[src/rtl/univ_shift_reg_burst.sv]
// Universal N-bit shift register with eight single-cycle ops and a burst sequencer
// that repeats one shift/rotate op for a programmed count, reporting busy/done.
//
// state | meaning
// IDLE  | i_ctrl executes every edge; a valid start latches op/count instead
// BURST | latched op applied every edge until count runs out

module univ_shift_reg_burst #(
  parameter int N     = 8,
  parameter int CNT_W = 4
) (
  input  logic             i_clk,
  input  logic             i_rst,
  input  logic [2:0]       i_ctrl,
  input  logic [N-1:0]     i_d,
  input  logic             i_sin_l,
  input  logic             i_sin_r,
  input  logic [CNT_W-1:0] i_burst_len,
  input  logic             i_start,
  output logic [N-1:0]     o_q,
  output logic             o_sout_r,
  output logic             o_sout_l,
  output logic             o_busy,
  output logic             o_done
);

  localparam logic [2:0] OP_HOLD = 3'b000;
  localparam logic [2:0] OP_SHR  = 3'b001;
  localparam logic [2:0] OP_SHL  = 3'b010;
  localparam logic [2:0] OP_LOAD = 3'b011;
  localparam logic [2:0] OP_ROR  = 3'b100;
  localparam logic [2:0] OP_ROL  = 3'b101;
  localparam logic [2:0] OP_ASR  = 3'b110;
  localparam logic [2:0] OP_CLR  = 3'b111;

  typedef enum logic {IDLE = 1'b0, BURST = 1'b1} state_t;

  state_t           r_state;
  state_t           w_state_next;
  logic [2:0]       r_op;
  logic [CNT_W-1:0] r_count;
  logic [N-1:0]     r_q;
  logic             r_done;

  logic             w_burst_op;
  logic             w_trigger;
  logic             w_last;
  logic [2:0]       w_op_sel;
  logic [N-1:0]     w_q_next;

  // Only shift/rotate ops are worth repeating; load/clear/hold bursts are meaningless.
  assign w_burst_op = (i_ctrl == OP_SHR) || (i_ctrl == OP_SHL) || (i_ctrl == OP_ROR) ||
                      (i_ctrl == OP_ROL) || (i_ctrl == OP_ASR);
  assign w_trigger  = (r_state == IDLE) && i_start && w_burst_op && (i_burst_len != '0);
  assign w_last     = (r_state == BURST) && (r_count == CNT_W'(1));

  always_ff @(posedge i_clk) begin
    if (i_rst) begin
      r_state <= IDLE;
      r_op    <= OP_HOLD;
      r_count <= '0;
      r_q     <= '0;
      r_done  <= 1'b0;
    end else begin
      r_state <= w_state_next;
      r_done  <= w_last;
      if (w_trigger) begin
        r_op    <= i_ctrl;
        r_count <= i_burst_len;
      end else begin
        r_q <= w_q_next;
        if (r_state == BURST) begin
          r_count <= r_count - CNT_W'(1);
        end
      end
    end
  end

  always_comb begin
    w_state_next = r_state;
    unique case (r_state)
      IDLE:  if (w_trigger) w_state_next = BURST;
      BURST: if (w_last)    w_state_next = IDLE;
      default: w_state_next = IDLE;
    endcase
  end

  always_comb begin
    w_op_sel = (r_state == BURST) ? r_op : i_ctrl;
    w_q_next = r_q;
    unique case (w_op_sel)
      OP_HOLD: w_q_next = r_q;
      OP_SHR:  w_q_next = {i_sin_l, r_q[N-1:1]};
      OP_SHL:  w_q_next = {r_q[N-2:0], i_sin_r};
      OP_LOAD: w_q_next = i_d;
      OP_ROR:  w_q_next = {r_q[0], r_q[N-1:1]};
      OP_ROL:  w_q_next = {r_q[N-2:0], r_q[N-1]};
      OP_ASR:  w_q_next = {r_q[N-1], r_q[N-1:1]};
      OP_CLR:  w_q_next = '0;
      default: w_q_next = r_q;
    endcase
  end

  assign o_q      = r_q;
  assign o_sout_r = r_q[0];
  assign o_sout_l = r_q[N-1];
  assign o_busy   = (r_state == BURST);
  assign o_done   = r_done;

endmodule

[config.mk]
export PLATFORM = ihp-sg13g2
export DESIGN_NAME = univ_shift_reg_burst
export DESIGN_NICKNAME = d
export VERILOG_FILES = /design/src/rtl/univ_shift_reg_burst.sv
export SDC_FILE = /design/constraint.sdc
export NUM_CORES = 1
export LEC_CHECK = 0
export BUFFER_PORTS_ARGS = -buffer_cell sg13g2_buf_2
export CORE_UTILIZATION = 55
export CTS_CLUSTER_DIAMETER = 50
export DETAILED_ROUTE_END_ITERATION = 6
export HOLD_SLACK_MARGIN = 0.12
export PLACE_DENSITY = 0.82
export SYNTH_ARGS = -nofsm -noshare
export SYNTH_HDL_FRONTEND = slang
export SYNTH_SLANG_ARGS = --single-unit
[constraint.sdc]
create_clock -name i_clk -period 3.2 [get_ports i_clk]
set_clock_uncertainty 0.15 [all_clocks]
set_input_delay 0.16 -clock i_clk [delete_from_list [all_inputs] [get_ports i_clk]]
set_output_delay 0.16 -clock i_clk [all_outputs]
set_load 0.01 [all_outputs]
==> results of run 1 <==
how the worst min path moves through the flow:
stage,end,slack [ns],cells past startpoint
6_report,r_op[0],0.14,4
5_1_grt,r_op[0],0.15,4
4_1_cts,r_op[0],0.14,4
3_5_place_dp,r_count[2],0.15,2
3_3_place_gp,r_count[2],0.15,2
2_1_floorplan,o_q[0],0.07,1
layout by cell type (no fill, tap or decap), types with 9 or more instances in the layout:
cell type	n
a21oi_1	14
a221oi_1	13
and2_1	9
buf_2	36
dfrbpq_1	17
dlygate4sd3_1	15
inv_1	13
nand2b_1	9
tiehi	17
sequential cells by signal, indices dropped and copies added (netlist names):
| signal | flops |
|---|---|
| r_op | 3 |
| o_busy | 1 |
| o_done | 1 |
| o_q | 8 |
| r_count | 4 |
layer usage:
metal	up-vias	share of wire	track usage	wire, um
Metal5	-	0	0	0
Metal3	47	0.42	0.109	2030
Metal2	569	0.53	0.208	2550
Metal1	651	-	-	-
Metal4	0	0.055	0.00529	269
layout make-up:
| type | instances | area, um^2 |
|---|---|---|
| sequential | 17 | 833 |
| multi-input combinational | 107 | 1150 |
| fill | 169 | 938 |
| tie | 17 | 123 |
| clock inverter | 3 | 16.3 |
| timing repair buffer | 54 | 584 |
| clock buffer | 5 | 45.4 |
| inverter | 10 | 54.4 |
worst reg2reg max path, delay by kind of cell, from the launching register on:
kind,cells,stage delay [ns]
compound gates,2,0.25
mux,1,0.19
simple gates,2,0.28
buf+inv,4,0.92
flops,1,0.19
synthesized netlist by cell type, drive strengths merged, types with 5 or more instances:
| cell | number |
|---|---|
| nand2b | 9 |
| nor2 | 7 |
| inv | 10 |
| a21oi | 14 |
| a22oi | 7 |
| mux2 | 7 |
| buf | 8 |
| o21ai | 6 |
| nor3 | 8 |
| nor2b | 5 |
| a221oi | 13 |
| and2 | 9 |
| dfrbpq | 17 |
| nand2 | 8 |
power groups by stage:
stage               combinational, uW  clock, uW  sequential (uW)
floorplan                        79.3          0              335
global placement                  113          0              336
detailed placement                116          0              337
CTS                               130       90.2              332
global route                      144       99.9              334
finish                            132       88.1              332
logic make-up (layout without fill, tap and decap cells):
group,Yosys count,in the layout,share of synthesized area
simple gates,54,54,0.232
compound gates,43,43,0.228
buf+inv,18,72,0.0648
mux,7,7,0.0597
flops,17,17,0.391
xor+xnor,3,3,0.0205
other cells,1,17,0.00341
repair_timing:
| action | 4_1_cts | 5_1_grt |
|---|---|---|
| hold endpoints to repair | 14 | 0 |
| hold buffers | 15 | 0 |
| gates resized for setup | 0 | 0 |
stage by stage:
| step | cells | worst slack [ns] | util | hold slack (ns) |
|---|---|---|---|---|
| 3_5_place_dp | 190 | 1.41 | 0.668 | 0.154 |
| 6_report | 213 | 1.08 | 0.750 | 0.141 |
| 4_1_cts | 213 | 1.10 | 0.750 | 0.136 |
| 3_3_place_gp | 190 | 1.52 | 0.668 | 0.147 |
| 5_1_grt | 213 | 0.908 | 0.750 | 0.149 |
| 2_1_floorplan | 159 | 1.91 | - | 0.0658 |
==> run metrics, run 1 <==
#FFs+latches synth=17; crit end category=register; clock share of power=0.160; Total Routing Usage GR=0.0768; largest net degree at the start of global routing=9; CP top delay family=buffers and inverters; crit path max fanout=8; power share of the sequential group=0.602; Sw Ratio=0.245; Final GP Congestion=~0.46; vias in the first global route=around 1300; CP max stage delay=around 0.4 ns; worst vdd ir=3000 uV; Pleak=~0.077 uW; fin area=around 2800 um^2; max-slew violations=0; Cell variety after synth=26; DR iter-0 viols=131; Internal Power=about 420 uW; NumNets Final=232; root buffer cell=buf_2; WS Path Type=register to register; CTS tree=built; Primary FF master, synth=dfrbpq_1; Core Box Area=around 3700 um^2; initial antenna violation count=0; first-pass GRT wire length=7.91 mm; row count=16; Slew @ Worst Pin=0.363 ns; critical path depth=9; Die Area=about 9400 um^2; Initial Utilization=0.568; share of layout cells above drive strength 1=0.178; grt total ovfl=0; via count=between 1000 and 1500; top cell type's share of synthesized area=0.391; crit path from=o_busy; Die Y=97.2 um; Worst Min Path Start=i_ctrl[0]; area leader, netlist=dfrbpq_1; worst r2r dst=o_q[0]; crit path buf inv count=4; worst-case clock buffer depth=2; Synth Area per Inst=14.9 um^2; worst skew pair latency=about 0.2 ns; Synth area leaders=dfrbpq_1 (39%), a221oi_1 (8.9%), a21oi_1 (6.0%), mux2_1 (6.0%), and2_1 (3.8%); wire length per cell=22.8 um; worst reg2reg startpoint=o_busy; cell mode on critical path=buf_1; H-tree depth=2; Gate power share=0.239; cells after synthesis=around 140; Worst setup endpoint=o_q[0]; Ports=32; antenna cells=0; Hold Vio Cnt, Final=0; Fmax=472 MHz; total of max-cap violations=0; post-synthesis sequential area ratio=0.391; R2R depth=9; Die Wd=around 100 um; Final setup viols=0; residual DRC count=0; Worst Hold Class=input pin to register; type of origin of the critical path=register; R2R setup slack=between 1 and 1.5 ns; Detailed Route WL=a little under 5 mm; mapped cell area=approximately 2100 um^2; Critical Path Slowest Stage Cell=dlygate4sd3_1; post-route ant nets=0; Period minus WS final=2.12 ns; RSZ-0062 raised after global routing=no; post-route clock period utilization=0.662; Psw=135 uW; Crit path arrival time=~2 ns; PwrDens=around 200 nW/um^2; Num Clock Sinks=17; max-fanout violation count=0; routed vias/inst=around 5.9; Yosys warning total=1; TritonRoute pass-1 iters=4; Detail Placement HPWL=~3.5 mm; final setup TNS=0 ns; critical-path cell list=buf_1 -> buf_1 -> buf_1 -> mux2_1 -> nand2b_1 -> nor2_1 -> a21oi_1 -> a221oi_1 -> dlygate4sd3_1; placed inst area=2500 um^2; TritonCTS Buffers=5; Area Growth Syn to Fin=31.9%; status=finished, final reports clean; port bufs=31; Slew Limit Headroom=0.855; Post-CTS Setup Bufs=0; Tap Cells=0; power consumption=between 500 and 600 uW; Worst EP required=~3.1 ns; CTS clk-pin slew, worst paths=around 0.070 ns
(Power assumes the default switching activity.)
==> run 2, diff against run 1 <==
--- a/config.mk
+++ b/config.mk
@@ -6,11 +6,11 @@
 export NUM_CORES = 1
 export LEC_CHECK = 0
 export BUFFER_PORTS_ARGS = -buffer_cell sg13g2_buf_2
-export CORE_UTILIZATION = 55
+export CORE_UTILIZATION = 49
 export CTS_CLUSTER_DIAMETER = 50
 export DETAILED_ROUTE_END_ITERATION = 6
 export HOLD_SLACK_MARGIN = 0.12
-export PLACE_DENSITY = 0.82
+export PLACE_DENSITY = 0.77
 export SYNTH_ARGS = -nofsm -noshare
 export SYNTH_HDL_FRONTEND = slang
 export SYNTH_SLANG_ARGS = --single-unit
==> constraint.sdc (replaced) <==
create_clock -name i_clk -period 1.7 [get_ports i_clk]
set_clock_uncertainty 0.15 [all_clocks]
set_input_delay 0.085 -clock i_clk [delete_from_list [all_inputs] [get_ports i_clk]]
set_output_delay 0.085 -clock i_clk [all_outputs]
set_load 0.01 [all_outputs]
==> run 2 against run 1 <==
Against the previous run:
- register-to-register slack lost 0.83 ns
- die area grew 7.8%
- sequential share of layout area shrank 0.78 points
- first-iteration DRC count shrank 27%
- critical path depth is the same
- clock-buffer cell count is the same
- non-clock buffer count grew 5
- flip-flop and latch count is the same
- power grew 89%
- setup slack lost 0.99 ns
- wire length shrank 1.9%
- hold slack gained 0.019 ns
==> run metrics, run 2 (synthesized netlist as in run 1, its figures left out) <==
R2R depth=7; share of layout cells above drive strength 1=0.188; Tap Cells=0; power share of the sequential group=0.602; Total Routing Usage GR=0.0677; Crit path arrival time=around 1.5 ns; largest net degree at the start of global routing=9; worst vdd ir=~3300 uV; TritonCTS Buffers=5; Area Growth Syn to Fin=35.5%; Period minus WS final=1.61 ns; Hold Vio Cnt, Final=0; max reg flops=8; total of max-cap violations=0; residual DRC count=0; Psw=249 uW; crit path max fanout=8; Die Area=around 10000 um^2; placed inst area=2510 um^2; fin util=0.687; most common cell after layout, fill and taps aside=buf_2; CTS clk-pin slew, worst paths=about 0.06 ns; Hold EP=o_q[7]; Die Y=101 um; hold depth=5; initial antenna violation count=0; Metal3 usage=0.0871; max-slew violations=0; Worst Min Path Start=i_ctrl[2]; final setup TNS=0 ns; clock share of power=0.152; worst r2r dst=o_q[0]; fin worst setup slack=roughly 0.093 ns; RSZ-0062 raised after global routing=no; first-pass GRT wire length=around 8 mm; Internal Power=just under 800 uW; vias in the first global route=roughly 1200; Fmax=just over 600 MHz; Metal2 Use GR=0.198; DR iter-0 viols=95; port bufs=31; Metal4 usage in global routing=0.00142; Worst EP required=~1.6 ns; PwrDens=~360 nW/um^2; wire length per cell=between 20 and 25 um; Ports=32; fin area=approximately 2900 um^2; CTS tree=built; Initial Utilization=0.507; Placed Cells incl. Taps=~190; type of origin of the critical path=input pin; max-fanout violation count=0; critical-path cell list=dlygate4sd3_1 -> buf_2 -> and2_1 -> nor4_2 -> buf_2 -> nor2_2 -> nand2_1 -> a21oi_1 -> dlygate4sd3_1; Gate power share=0.246; worst reg2reg startpoint=o_busy; post-route ant nets=0; Slew Limit Headroom=0.866; pre-CTS setup slack=~0.31 ns; WS Path Type=input pin to register; Sw Ratio=0.240; row count=17; NumNets Final=237; Final GP Congestion=roughly 0.5; grt total ovfl=0; R2R setup slack=about 0.25 ns; Pleak=approximately 0.099 uW; crit end category=register; Die Wd=about 100 um; Worst Hold Class=input pin to register; root buffer cell=buf_2; routed vias/inst=just under 6; Detail Placement HPWL=~3.7 mm; most used routing layer=Metal2; CP max stage delay=0.38 ns; Non-Filler Instances=218; worst-case clock buffer depth=2; post-route clock period utilization=0.945; status=finished, final reports clean; Num Clock Sinks=17; worst skew pair latency=0.19 ns; antenna cells=0; via count=~1300; TritonRoute pass-1 iters=4; Final setup viols=0; Core Box Area=roughly 4200 um^2; Slew @ Worst Pin=0.336 ns; Critical Path Slowest Stage Cell=dlygate4sd3_1; most frequent cells in the layout=buf_2 (37), dlygate4sd3_1 (18), dfrbpq_1 (17), tiehi (17), a21oi_1 (14); H-tree depth=2; Detailed Route WL=about 4.8 mm
## run 2: cell count changes in the layout (fill, tap and decap cells not counted)
cell           before  now
buf_1               8    9
nor2_1              7    6
dlygate4sd3_1      15   18
nor3_1              8    7
nor2_2              0    1
nor3_2              0    1
buf_2              36   37
## run 2: power by group through the flow
stage               clock, uW  sequential, uW  combinational [uW]
global placement            0             633                 214
detailed placement          0             635                 221
finish                    158             626                 255
CTS                       162             626                 252
floorplan                   0             630                 149
global route              179             630                 280
## run 2: critical path, delay by kind of cell
kind | cells | cell delay (ns)
buf+inv | 4 | 1.01
simple gates | 4 | 0.39
compound gates | 1 | 0.05
## run 2: what timing repair did
action | in CTS | in global routing
hold endpoints to repair | 16 | 0
resized for setup | 0 | 3
setup buffers | 0 | 0
setup endpoints to repair | 0 | 1
hold buffers | 18 | 0
## run 2: worst max-delay path by stage
stage | from | endpoint
final | i_ctrl[1] | r_count[3]
after CTS | i_ctrl[1] | r_count[3]
after floorplan | o_busy | o_q[2]
after global placement | i_ctrl[0] | o_q[2]
after detailed placement | o_busy | o_q[0]
after global routing | i_ctrl[1] | r_count[3]
## run 2: final cells by class
| class | instances | area [um^2] |
|---|---|---|
| fill | 214 | 1310 |
| multi-input combinational | 107 | 1160 |
| sequential | 17 | 833 |
| timing repair buffer | 59 | 650 |
| tie | 17 | 123 |
| inverter | 10 | 54.4 |
| clock buffer | 5 | 45.4 |
| clock inverter | 3 | 16.3 |
## run 2: per-stage QoR
step                hold WS [ns]  total power (uW)
finish                     0.160              1040
global route               0.188              1090
CTS                        0.151              1040
detailed placement        0.0928               856
global placement          0.0837               847
floorplan               -0.00925               780
## run 2: routing by layer
metal   vias up  share of wire  wire (um)
Metal1      662              -          -
Metal2      570           0.57       2730
Metal3       52           0.37       1750
Metal4        0          0.060        284
Metal5        -              0          0
